$ cat config.mk
export PLATFORM = ihp-sg13g2
export DESIGN_NAME = seven_seg_scanner
export DESIGN_NICKNAME = d
export VERILOG_FILES = /design/src/rtl/seven_seg_pkg.sv /design/src/rtl/hex_to_seg.sv /design/src/rtl/seven_seg_scanner.sv
export SDC_FILE = /design/constraint.sdc
export NUM_CORES = 1
export LEC_CHECK = 0
export BUFFER_PORTS_ARGS = -buffer_cell sg13g2_buf_2
export CAP_MARGIN = 20
export CORE_MARGIN = 20
export CORE_UTILIZATION = 63
export CTS_CLUSTER_DIAMETER = 100
export DETAILED_ROUTE_END_ITERATION = 16
export PLACE_DENSITY = 0.92
export SLEW_MARGIN = 20
export SYNTH_ARGS = -nofsm -noshare
export SYNTH_HDL_FRONTEND = slang
export SYNTH_SLANG_ARGS = --single-unit
$ cat constraint.sdc
create_clock -name clk -period 3.08 [get_ports clk]
set_clock_uncertainty 0.1 [all_clocks]
set_input_delay 0.616 -clock clk [delete_from_list [all_inputs] [get_ports clk]]
set_output_delay 0.616 -clock clk [all_outputs]
set_load 0.005 [all_outputs]
$ cat src/rtl/seven_seg_pkg.sv
// Shared types and constants for the 7-segment scanner: segment table,
// blank pattern and the scan state encoding.
package seven_seg_pkg;

   // Active-low {g,f,e,d,c,b,a} patterns for hex digits 0..F.
   localparam logic [6:0] SEG_TABLE [16] = '{
      7'h40, 7'h79, 7'h24, 7'h30, 7'h19, 7'h12, 7'h02, 7'h78,
      7'h00, 7'h10, 7'h08, 7'h03, 7'h46, 7'h21, 7'h06, 7'h0E
   };

   // All segments off.
   localparam logic [6:0] SEG_BLANK = 7'h7F;

   typedef enum logic [1:0] {
      OFF,
      DRIVE,
      GUARD
   } scan_state_t;

endpackage

$ cat src/rtl/hex_to_seg.sv
// Combinational nibble to active-low segment lookup.
module hex_to_seg
   import seven_seg_pkg::*;
(
   input  logic [3:0] nibble,
   output logic [6:0] seg_n
);

   assign seg_n = SEG_TABLE[nibble];

endmodule

$ cat src/rtl/seven_seg_scanner.sv
// Time-multiplexed common-anode 7-segment scanner with double-buffered load
// port, per-digit dwell/guard timing and leading-zero suppression.
module seven_seg_scanner
   import seven_seg_pkg::*;
#(
   parameter int NUM_DIGITS   = 4,
   parameter int REFRESH_DIV  = 50000,
   parameter int GUARD_CYCLES = 2
)
(
   input  logic                    clk,
   input  logic                    rst,
   input  logic                    enable,
   input  logic                    lz_en,
   input  logic                    load_valid,
   output logic                    load_ready,
   input  logic [4*NUM_DIGITS-1:0] load_value,
   input  logic [NUM_DIGITS-1:0]   load_dp,
   output logic [6:0]              seg_n,
   output logic                    dp_n,
   output logic [NUM_DIGITS-1:0]   an_n,
   output logic                    frame_done
);

   localparam int CNT_W = $clog2(REFRESH_DIV);
   localparam int IDX_W = (NUM_DIGITS > 1) ? $clog2(NUM_DIGITS) : 1;

   localparam logic [CNT_W-1:0] DRIVE_LAST = CNT_W'(REFRESH_DIV - GUARD_CYCLES - 1);
   localparam logic [CNT_W-1:0] SLOT_LAST  = CNT_W'(REFRESH_DIV - 1);
   localparam logic [IDX_W-1:0] IDX_LAST   = IDX_W'(NUM_DIGITS - 1);

   scan_state_t             state, state_next;
   logic [CNT_W-1:0]        cnt, cnt_next;
   logic [IDX_W-1:0]        idx, idx_next;
   logic                    frame_end;

   logic [4*NUM_DIGITS-1:0] active_val, pend_val;
   logic [NUM_DIGITS-1:0]   active_dp, pend_dp;
   logic                    pend_full;
   logic                    accept, transfer;

   logic [NUM_DIGITS-1:0]   suppress;
   logic [3:0]              cur_nibble;
   logic                    cur_dp, cur_sup;
   logic [6:0]              cur_seg;

   assign accept   = load_valid && load_ready;
   assign transfer = pend_full && (frame_end || state == OFF);

   // Scan state, slot counter and digit index registers.
   always_ff @(posedge clk) begin
      // NOTE: sequential state uses non-blocking assignments so every register
      // samples pre-edge values regardless of statement order.
      if (rst) begin
         state <= OFF;
         cnt   <= '0;
         idx   <= '0;
      end else begin
         state <= state_next;
         cnt   <= cnt_next;
         idx   <= idx_next;
      end
   end

   // Next-state logic: dwell in DRIVE, blank in GUARD, advance digit at slot end.
   always_comb begin
      // NOTE: every output of this block gets a default first so no path
      // leaves a variable unassigned, which would infer a latch.
      state_next = state;
      cnt_next   = cnt;
      idx_next   = idx;
      frame_end  = 1'b0;
      if (!enable) begin
         state_next = OFF;
         cnt_next   = '0;
         idx_next   = '0;
      end else begin
         case (state)
            OFF: begin
               state_next = DRIVE;
               cnt_next   = '0;
               idx_next   = '0;
            end
            DRIVE: begin
               cnt_next = cnt + CNT_W'(1);
               if (cnt == DRIVE_LAST) state_next = GUARD;
            end
            GUARD: begin
               if (cnt == SLOT_LAST) begin
                  cnt_next   = '0;
                  state_next = DRIVE;
                  if (idx == IDX_LAST) begin
                     idx_next  = '0;
                     frame_end = 1'b1;
                  end else begin
                     idx_next = idx + IDX_W'(1);
                  end
               end else begin
                  cnt_next = cnt + CNT_W'(1);
               end
            end
            default: state_next = OFF;
         endcase
      end
   end

   // Load handshake and pending-to-active transfer at frame boundaries.
   always_ff @(posedge clk) begin
      // NOTE: the display buffers are ordinary registers and are reset, since
      // a reset must discard any pending value and blank the active one.
      if (rst) begin
         pend_val   <= '0;
         pend_dp    <= '0;
         pend_full  <= 1'b0;
         active_val <= '0;
         active_dp  <= '0;
         load_ready <= 1'b1;
      end else begin
         if (accept) begin
            pend_val  <= load_value;
            pend_dp   <= load_dp;
            pend_full <= 1'b1;
         end else if (transfer) begin
            active_val <= pend_val;
            active_dp  <= pend_dp;
            pend_full  <= 1'b0;
         end
         // Ready returns one cycle after the transfer empties pending.
         load_ready <= !pend_full && !accept;
      end
   end

   // Leading-zero mask: a digit is blank if it and all higher digits are 0 without dp.
   always_comb begin
      logic zero_run;
      zero_run = 1'b1;
      suppress = '0;
      for (int i = NUM_DIGITS - 1; i >= 0; i--) begin
         zero_run = zero_run && (active_val[4*i +: 4] == 4'h0) && !active_dp[i];
         if (i != 0) suppress[i] = lz_en && zero_run;
      end
   end

   // Select the nibble, dp and suppression flag of the digit being scanned.
   always_comb begin
      cur_nibble = 4'h0;
      cur_dp     = 1'b0;
      cur_sup    = 1'b0;
      for (int i = 0; i < NUM_DIGITS; i++) begin
         if (idx == IDX_W'(i)) begin
            cur_nibble = active_val[4*i +: 4];
            cur_dp     = active_dp[i];
            cur_sup    = suppress[i];
         end
      end
   end

   hex_to_seg u_hex_to_seg (
      .nibble (cur_nibble),
      .seg_n  (cur_seg)
   );

   // Registered pin drivers; blank immediately when enable drops.
   always_ff @(posedge clk) begin
      if (rst) begin
         seg_n      <= SEG_BLANK;
         dp_n       <= 1'b1;
         an_n       <= '1;
         frame_done <= 1'b0;
      end else begin
         frame_done <= frame_end;
         if (enable && state == DRIVE && !cur_sup) begin
            an_n  <= ~(NUM_DIGITS'(1) << idx);
            seg_n <= cur_seg;
            dp_n  <= ~cur_dp;
         end else begin
            an_n  <= '1;
            seg_n <= SEG_BLANK;
            dp_n  <= 1'b1;
         end
      end
   end

endmodule

After elaboration in Yosys (flattened, before gate mapping)
Memory sizes are Yosys's and may differ from the RTL's. A register that Yosys moved wholly into a read port is not among the register bits.
Cells that the tools add are included.
Widths: inputs -> output; s select.
{"block": "totals", "ff_bits": 68, "wordCells": 89, "memories": 1, "mem_bits_ro": 112, "inputBits": 25, "output_inout_bits": 14}
{"name": "(no name shown)", "depth": 16, "width": 7, "read_ports": 1, "rd_clocked_by_memory_dff": 1, "write_ports": 0, "line": "hex_to_seg.sv:9", "rtl": "assign seg_n = SEG_TABLE[nibble];"}
{"block": "op_classes", "shifts": 1, "n_mux": 25, "reduce_logical": 33, "add_sub_neg": 2, "n_eq_ne": 9, "n_bitwise": 6}
{"op": "$pmux 16 s3", "count": 1}
{"op": "$eq 16x16->1 const B", "count": 2}
{"op": "$add 16x1->16 const B", "count": 1}
{"op": "$mux 16", "count": 1}
{"op": "$mux 4", "count": 4}
{"op": "$logic_and 1x1->1", "count": 13}
{"op": "$mux 1", "count": 13}
{"op": "$logic_not 4->1", "count": 3}
{"op": "$mux 2", "count": 4}
{"op": "$eq 2x2->1 const B", "count": 3}
{"op": "$logic_not 1->1", "count": 6}
{"op": "$pmux 2 s3", "count": 1}
{"op": "$reduce_and 2->1", "count": 3}
{"op": "$not 4->5", "count": 1}
{"op": "$eq 2x1->1 const B", "count": 2}
{"op": "$logic_not 2->1", "count": 2}
{"op": "$ne 2x2->1 const B", "count": 2}
{"op": "$not 1->1", "count": 4}
{"op": "$not 4->4", "count": 1}
{"op": "$pmux 2 s2", "count": 1}
{"op": "$reduce_bool 2->1", "count": 2}
{"op": "$reduce_or 2->1", "count": 2}
{"op": "$shl 1x2->4 const A", "count": 1}
{"op": "$reduce_bool 3->1", "count": 1}
{"op": "2 further kinds", "count": 2}

Longest topological paths before layout
Gate-level depths: netlist of the first run.
{"block": "logic_depth", "depth_word": 14, "ltp_mapped": 7, "mapped_depth_nobuf": 5}

Modules after synthesis
A second synthesis of the first run with hierarchy kept.
{"block": "hier_totals", "hier_cells": 419, "area_unflattened_um2": 7237.6}
{"module": "seven_seg_scanner", "n_inst": 1, "seq_area_each_um2": 3674.2, "area_each_um2": 6794.9, "cells_each": 380}
{"module": "hex_to_seg", "n_inst": 1, "seq_area_each_um2": 0.0, "area_each_um2": 442.6, "cells_each": 39}

Least setup slack after synthesis of the first run
No wires, ideal clock.
{"block": "synth_path", "path_kind": "input to register", "start": "input port rst", "end": "register seg_n[0]", "path_buffers": 2, "slack_ps": 1410, "t_arrival_ps": 1434, "cell_stages": 6, "setup_time_ps": 137, "t_required_ps": 2843, "cell_sequence": "buf_1 nor2b_1 nand2_1 nor3_1 buf_1 nand4_1"}
{"block": "synth_via", "elab_chain_cells": 1}
{"element": "start, declared", "line": "seven_seg_scanner.sv:12", "rtl": "input logic rst,"}
{"element": "$reduce_or 2->1 (no source line)"}
{"element": "end, declared", "line": "seven_seg_scanner.sv:19", "rtl": "output logic [6:0] seg_n,"}
No other way between the ends.
A chain may end at the register's enable or synchronous reset.

Final worst setup path of the first run
{"block": "layout_path", "start": "register cnt[0]", "end": "register active_val[0]"}
{"block": "layout_via", "elab_chain_cells": 7}
{"element": "start, declared", "line": "seven_seg_scanner.sv:33", "rtl": "logic [CNT_W-1:0] cnt, cnt_next;"}
{"element": "start signal, assigned", "line": "seven_seg_scanner.sv:60", "rtl": "cnt <= cnt_next;"}
{"element": "$eq 16x16->1", "line": "seven_seg_scanner.sv:89", "rtl": "if (cnt == SLOT_LAST) begin"}
{"element": "$mux 1", "line": "seven_seg_scanner.sv:89"}
{"element": "$mux 1", "line": "seven_seg_scanner.sv:78", "rtl": "case (state)"}
{"element": "$mux 1", "line": "seven_seg_scanner.sv:73", "rtl": "if (!enable) begin"}
{"element": "$logic_or 1x1->1", "line": "seven_seg_scanner.sv:48", "rtl": "assign transfer = pend_full && (frame_end || state == OFF);"}
{"element": "$logic_and 1x1->1", "line": "seven_seg_scanner.sv:48"}
{"element": "$reduce_and 2->1 (no source line)"}
{"element": "end signal, assigned", "line": "seven_seg_scanner.sv:124", "rtl": "active_val <= pend_val;"}
{"element": "end, declared", "line": "seven_seg_scanner.sv:37", "rtl": "logic [4*NUM_DIGITS-1:0] active_val, pend_val;"}
No other way between the ends.

==> summary.md, run 1 <==
| Metric | Value |
|---|---|
| Run status | complete, but fails checks |
| Violated checks | fanout limit |
| Sequential share of power | 64.2% |
| FF+latch area | 3670 um2 |
| Data arrival, critical path | 2330 ps |
| Tapcell count | 0 |
| Post-route setup slack | 858 ps |
| Synth unique cells | 27 |
| Mapped Area | 7060 um2 |
| Drt first pass iters | 4 |
| Metal3 routed WL | 5.10 mm |
| Area delta synth->final | 18.6% |
| Chip Height | 146 um |
| Metal2 Wirelength | 6.51 mm |
| Initial core utilization | 65.5% |
| Worst-Margin Slew | 448 ps |
| Largest net degree at the start of global routing | 17 |
| CTS resizes | 0 |
| CP bufs+invs | 1 |
| Int Power | 1.76 mW |
| Final Hold Vio Count | 0 |
| Syn avg cell area | 16.6 um2 |
| Simple-gate portion of the synthesized area | 27.0% |
| Slew Limit Fails | 0 |
| RSZ-0062 raised after global routing | false |
| Synthesized flop and latch total | 75 |
| Clk sinks | 75 |
| Footprint of the multi-input gates | 3120 um2 |
| Core area | 10800 um2 |
| Clk pwr share | 30.9% |
| Max-fanout violation count | 1 |
| Worst-skew pair later-pin latency | 330 ps |
| Fillcell total | 429 |
| VDD IR max | 1.79 mV |
| Placed cells | 540 |
| Core Util, Final | 77.7% |
| 1st-iter DRT viols | 205 |
| Routed WL | 11.9 mm |
| H-tree depth | 4 |
| Avg WL per Cell | 21.2 um |
| Leak | 199 nW |
| Top cells by area, synth | dfrbpq_1 (52%), nand2_1 (7.3%), nor2b_1 (5.7%), a21oi_1 (5.4%), mux2_1 (5.1%) |
| Antenna fix cells | 0 |
| First-pass GRT wire length | 19.1 mm |
| Clk buf depth | 2 |
| CP peak stage delay | 400 ps |
| Uppermost layer routed | Metal4 |
| RD Place Congestion | 0.509 |
| Share of the synthesized area in the top cell type | 52.0% |
| Compound-Gate Fraction of Synth Area | 8.32% |
| Initial antenna violation count | 0 |
| GRT Total Usage | 7.83% |
| Drt drc | 0 |
| Final Net Count | 584 |
| Synth area leader | dfrbpq_1 |
| Crit. End Element | flip-flop |
| Period utilization | 72.1% |
| Post-Syn Instances | 426 |
| Vias in the first global route | 3170 |
| FP Rows | 27 |
| Die W | 146 um |
| CTS Hold Buffers Added | 0 |
| Design Power | 2.08 mW |
| Pre-CTS WS | 939 ps |
| HP Class | flip-flop to flip-flop |
| Yosys warns | 1 |
| Antenna viol nets, final | 0 |
| Post-synthesis xor/xnor area fraction | 1.03% |
| Full die area | 21300 um2 |
| Final setup TNS | 0 ps |
| Critical path startpoint category | flip-flop |
| Max cap viols | 0 |
| Mux cell area share after synthesis | 7.84% |
| Setup-failing EPs final | 0 |
| Crit Path Max Fanout | 8 |
| Pwr per Cell Area | 248 nW/um2 |
| I/O pin count | 39 |
| Sw frac | 15.1% |
| Post-CTS setup buffers | 0 |
| Net switching power | 0.314 mW |
| CTS Buf Count | 17 |
| Via count of the routed design | 3189 |
| Largest family of logic cells by synthesized area | simple AND/OR/NAND/NOR gates |
| Routed Metal4 length | 325 um |
| Critical path's top delay family | simple AND/OR/NAND/NOR gates |
| Clk slew on worst S/H paths | 30 ps |
| Tmin final | 2220 ps |
| Critical path, cell by cell | nand4_1 -> nor4_2 -> nand2_1 -> o21ai_1 -> buf_1 -> mux2_1 |
| CTS tree | done |
| Crit path required time | 3190 ps |
| Final HPWL DP | 9.13 mm |
| Via-to-Cell Ratio | 5.67 |
| Critical path's slowest cell | o21ai_1 |
| Share of cells above drive strength 1 | 10.1% |
| Critical path class | flip-flop to flip-flop |
| Comb pwr share | 4.8% |
| Sequential share of the synthesized area | 52.0% |
| GRT overflow | 0 |
| Fmax | 0.450 GHz |
| Non-filler instance count after layout | 562 |
| # port buffers | 38 |
| Relative slew slack | 82.1% |
| CTS Root Cell | buf_4 |
==> metrics by stage <==
step / hold slack [ps] / cell area, um2
after CTS: 198 / 8370
final: 198 / 8370
after detailed placement: 189 / 7950
after floorplan: 176 / 7600
after global routing: 208 / 8370
after global placement: 185 / 7950
==> layout make-up <==
class / instances / share of cell area, %
clock buffer: 17 / 4.68
clock inverter: 5 / 0.325
inverter: 11 / 0.715
multi-input combinational: 312 / 37.3
sequential: 75 / 43.9
tie: 75 / 6.50
timing repair buffer: 67 / 6.63
==> kinds of logic (layout without fill, tap and decap cells) <==
kind of cell / after synthesis / in the layout
flip-flops: 75 / 75
other: 1 / 75
AO/OA/AOI/OAI: 63 / 63
buffers and inverters: 38 / 100
multiplexers: 25 / 25
AND/OR/NAND/NOR: 219 / 219
XOR/XNOR: 5 / 5
==> flip-flops by register name, indices dropped and copies added, names as in the netlist, 2 cells and up <==
register and flops:
seg_n 7, an_n 4, pend_val 16, state 2, idx 2, pend_dp 4
cnt 16, active_val 16, active_dp 4
==> layout by cell type (no fill, tap or decap), types with 16 or more instances in the layout <==
master,n
buf_2,38
o21ai_1,16
buf_8,16
mux2_1,20
nor2b_1,44
dfrbpq_1,75
inv_1,16
nor3_1,18
nand3_1,16
nand2_1,71
buf_1,29
tiehi,75
nor2_1,20
a21oi_1,42
==> per-layer routing <==
| metal | track usage (%) | up-vias |
|---|---|---|
| Metal3 | 12.0 | 67 |
| Metal5 | 0 | - |
| Metal2 | 20.2 | 1410 |
| Metal4 | 0.130 | 0 |
| Metal1 | - | 1712 |
==> tightest hold or removal path: cells and delay by family, from the launching register on <==
family / cells / cell delay (ps)
AOI/OAI and AO/OA: 1 / 50
and+or+nand+nor: 1 / 40
DFF: 1 / 170
==> power groups by stage <==
stage / Sequential, mW / Clock [mW] / Combinational [mW]
2_1_floorplan: 1.34 / 0 / 0.0690
3_3_place_gp: 1.35 / 0 / 0.0923
3_5_place_dp: 1.35 / 0 / 0.0967
4_1_cts: 1.33 / 0.656 / 0.0981
5_1_grt: 1.34 / 0.693 / 0.111
6_report: 1.34 / 0.643 / 0.100
==> final timing paths <==
check,start,to,slack [ps],cells past startpoint
max,cnt[0],active_val[0],860,6
min reg2reg,pend_dp[0],pend_dp[0],200,2
max reg2reg,cnt[0],active_val[0],860,6
min,pend_dp[0],pend_dp[0],200,2
==> synthesized netlist by cell type <==
master,n
a21oi_1,42
a221oi_1,2
a22oi_1,3
and2_1,4
and4_1,2
buf_1,25
buf_2,2
dfrbpq_1,75
inv_1,11
mux2_1,20
mux4_1,5
nand2_1,71
nand2b_1,14
nand3_1,16
nand3b_1,3
nand4_1,10
nor2_1,20
nor2b_1,44
nor3_1,18
nor4_1,7
nor4_2,2
o21ai_1,16
or2_1,6
or3_1,2
tiehi,1
xnor2_1,3
xor2_1,2
(Power assumes the default switching activity.)
==> run 2: changes to the inputs <==
--- a/config.mk
+++ b/config.mk
@@ -8,10 +8,10 @@
 export BUFFER_PORTS_ARGS = -buffer_cell sg13g2_buf_2
 export CAP_MARGIN = 20
 export CORE_MARGIN = 20
-export CORE_UTILIZATION = 63
+export CORE_UTILIZATION = 59
 export CTS_CLUSTER_DIAMETER = 100
 export DETAILED_ROUTE_END_ITERATION = 16
-export PLACE_DENSITY = 0.92
+export PLACE_DENSITY = 0.87
 export SLEW_MARGIN = 20
 export SYNTH_ARGS = -nofsm -noshare
 export SYNTH_HDL_FRONTEND = slang
==> constraint.sdc (replaced) <==
create_clock -name clk -period 2.16 [get_ports clk]
set_clock_uncertainty 0.1 [all_clocks]
set_input_delay 0.432 -clock clk [delete_from_list [all_inputs] [get_ports clk]]
set_output_delay 0.432 -clock clk [all_outputs]
set_load 0.005 [all_outputs]
==> summary.md, run 2 (synthesis results as in run 1) <==
| Metric | Value |
|---|---|
| Period utilization | 80.7% (+8.6 points) |
| Critical path, cell by cell | nand4_1 -> buf_1 -> nor4_2 -> nand2_1 -> o21ai_1 -> buf_2 -> mux2_1 |
| Leak | 238 nW (+19%) |
| Final Hold Vio Count | 0 (unchanged) |
| Worst-Margin Slew | 417 ps (-31.3 ps) |
| Largest regs | active_val (16), cnt (16), pend_val (16) |
| Slew Limit Fails | 0 (unchanged) |
| Clk slew on worst S/H paths | 30 ps (about the same) |
| Sw frac | 15.1% (+0.055 points) |
| Relative slew slack | 83.4% (+1.3 points) |
| Drt first pass iters | 4 (unchanged) |
| Routed WL | 11.8 mm (-1.2%) |
| Post-CTS setup buffers | 0 (unchanged) |
| Most frequent cells in the layout | dfrbpq_1 (75), tiehi (75), nand2_1 (71) |
| CTS Root Cell | buf_4 |
| Pwr per Cell Area | 353 nW/um2 (+42%) |
| Net switching power | 0.449 mW (+43%) |
| Full die area | 22300 um2 (+4.9%) |
| Data arrival, critical path | 1860 ps (-470 ps) |
| CTS resizes | 0 (unchanged) |
| Final HPWL DP | 8.99 mm (-1.5%) |
| First-pass GRT wire length | 19.4 mm (+1.7%) |
| Share of cells above drive strength 1 | 10.6% (+0.44 points) |
| Antenna viol nets, final | 0 (unchanged) |
| CTS tree | done |
| Tmin final | 1740 ps (-479 ps) |
| Die W | 149 um (+2.4%) |
| # port buffers | 38 (unchanged) |
| Sequential share of power | 64.2% (about the same) |
| Fmax | 0.574 GHz (+27%) |
| GRT overflow | 0 (unchanged) |
| GRT Total Usage | 7.71% (-0.12 points) |
| RSZ-0062 raised after global routing | false |
| CTS Hold Buffers Added | 0 (unchanged) |
| Avg WL per Cell | 20.8 um (-2.1%) |
| RD Place Congestion | 0.506 (-0.67%) |
| Int Power | 2.52 mW (+43%) |
| Critical path class | flip-flop to flip-flop |
| I/O pin count | 39 (unchanged) |
| Antenna fix cells | 0 (unchanged) |
| Setup-failing EPs final | 0 (unchanged) |
| Clk sinks | 75 (unchanged) |
| Area delta synth->final | 19.2% |
| Clk buf depth | 2 (unchanged) |
| Largest net degree at the start of global routing | 17 (unchanged) |
| Violated checks | fanout limit |
| Placed cell area | 8000 um2 (+0.52%) |
| Clk pwr share | 31.1% (+0.2 points) |
| Via count of the routed design | 3270 (+2.5%) |
| Initial core utilization | 61.2% (-4.3 points) |
| Comb pwr share | 4.8% (about the same) |
| Drt drc | 0 (unchanged) |
| Vias in the first global route | 3226 (+1.8%) |
| Final Net Count | 589 (+0.86%) |
| HP Class | input port to flip-flop |
| Worst-skew pair later-pin latency | 330 ps (about the same) |
| Final setup TNS | 0 ps (unchanged) |
| Crit path required time | 2270 ps (-920 ps) |
| CP peak stage delay | 320 ps (-80 ps) |
| Via-to-Cell Ratio | 5.77 (+1.6%) |
| Core area | 11500 um2 (+7.0%) |
| FP Rows | 28 (+3.7%) |
| H-tree depth | 4 (unchanged) |
| Chip Height | 149 um (+2.4%) |
| Initial antenna violation count | 0 (unchanged) |
| Run status | complete, but fails checks |
| CTS Buf Count | 17 (unchanged) |
| Max-fanout violation count | 1 (unchanged) |
| Max cap viols | 0 (unchanged) |
| Tapcell count | 0 (unchanged) |
| Crit. End Element | flip-flop |
| VDD IR max | 13.7 mV (+660%) |
| Post-route cell area | 8420 um2 (+0.50%) |
| Crit Path Max Fanout | 8 (unchanged) |
| Critical path's slowest cell | o21ai_1 |
| Critical path startpoint category | flip-flop |
| 1st-iter DRT viols | 206 (+0.49%) |
[run 2: cell types whose count changed in the layout (fill, tap and decap cells not counted), sizes merged]
cell and change:
buf +5
[run 2: cell type report]
cell class | instances | area [um2]
clock buffers | 17 | 392
clock inverters | 5 | 27.2
fillers | 512 | 3120
inverters | 11 | 59.9
multi-input cells | 312 | 3120
flip-flops and latches | 75 | 3670
tie cells | 75 | 544
repair buffers | 72 | 597
[run 2: final timing paths]
kind                      start        endpoint  slack, ps  cells after the start
hold / removal    load_value[9]     pend_val[9]        170                      3
hold reg to reg     pend_val[5]     pend_val[5]        200                      2
setup / recovery         cnt[0]  active_val[13]        420                      7
setup reg to reg         cnt[0]  active_val[13]        420                      7
[run 2: stage by stage]
step | hold slack [ps] | util [%] | instances | setup slack, ps | total power, mW
floorplan | 176 | - | 500 | 674 | 2.02
global placement | 184 | 69.3 | 545 | 482 | 2.05
detailed placement | 191 | 69.3 | 545 | 430 | 2.06
CTS | 154 | 73.0 | 567 | 410 | 2.99
global route | 137 | 73.0 | 567 | 278 | 3.07
finish | 166 | 73.0 | 567 | 417 | 2.97
[run 2: layer usage]
metal	GRT usage, %	up-vias	wire length [um]
Metal2	20.1	1451	6300
Metal1	-	1721	-
Metal5	0	-	11
Metal4	0.147	2	433
Metal3	11.6	96	5040
[run 2: critical path, delay by kind of cell, from the launching register on]
| family | cells | cell delay (ps) |
|---|---|---|
| compound gates | 1 | 320 |
| simple gates | 3 | 370 |
| flops | 1 | 250 |
| mux | 1 | 190 |
| buf+inv | 2 | 400 |
[run 2: power groups by stage]
| stage | Combinational (mW) | Clock (mW) | Sequential [mW] |
|---|---|---|---|
| after floorplan | 0.0984 | 0 | 1.92 |
| after global placement | 0.133 | 0 | 1.92 |
| after detailed placement | 0.138 | 0 | 1.92 |
| after CTS | 0.139 | 0.945 | 1.90 |
| after global routing | 0.158 | 1.01 | 1.90 |
| final | 0.141 | 0.922 | 1.90 |
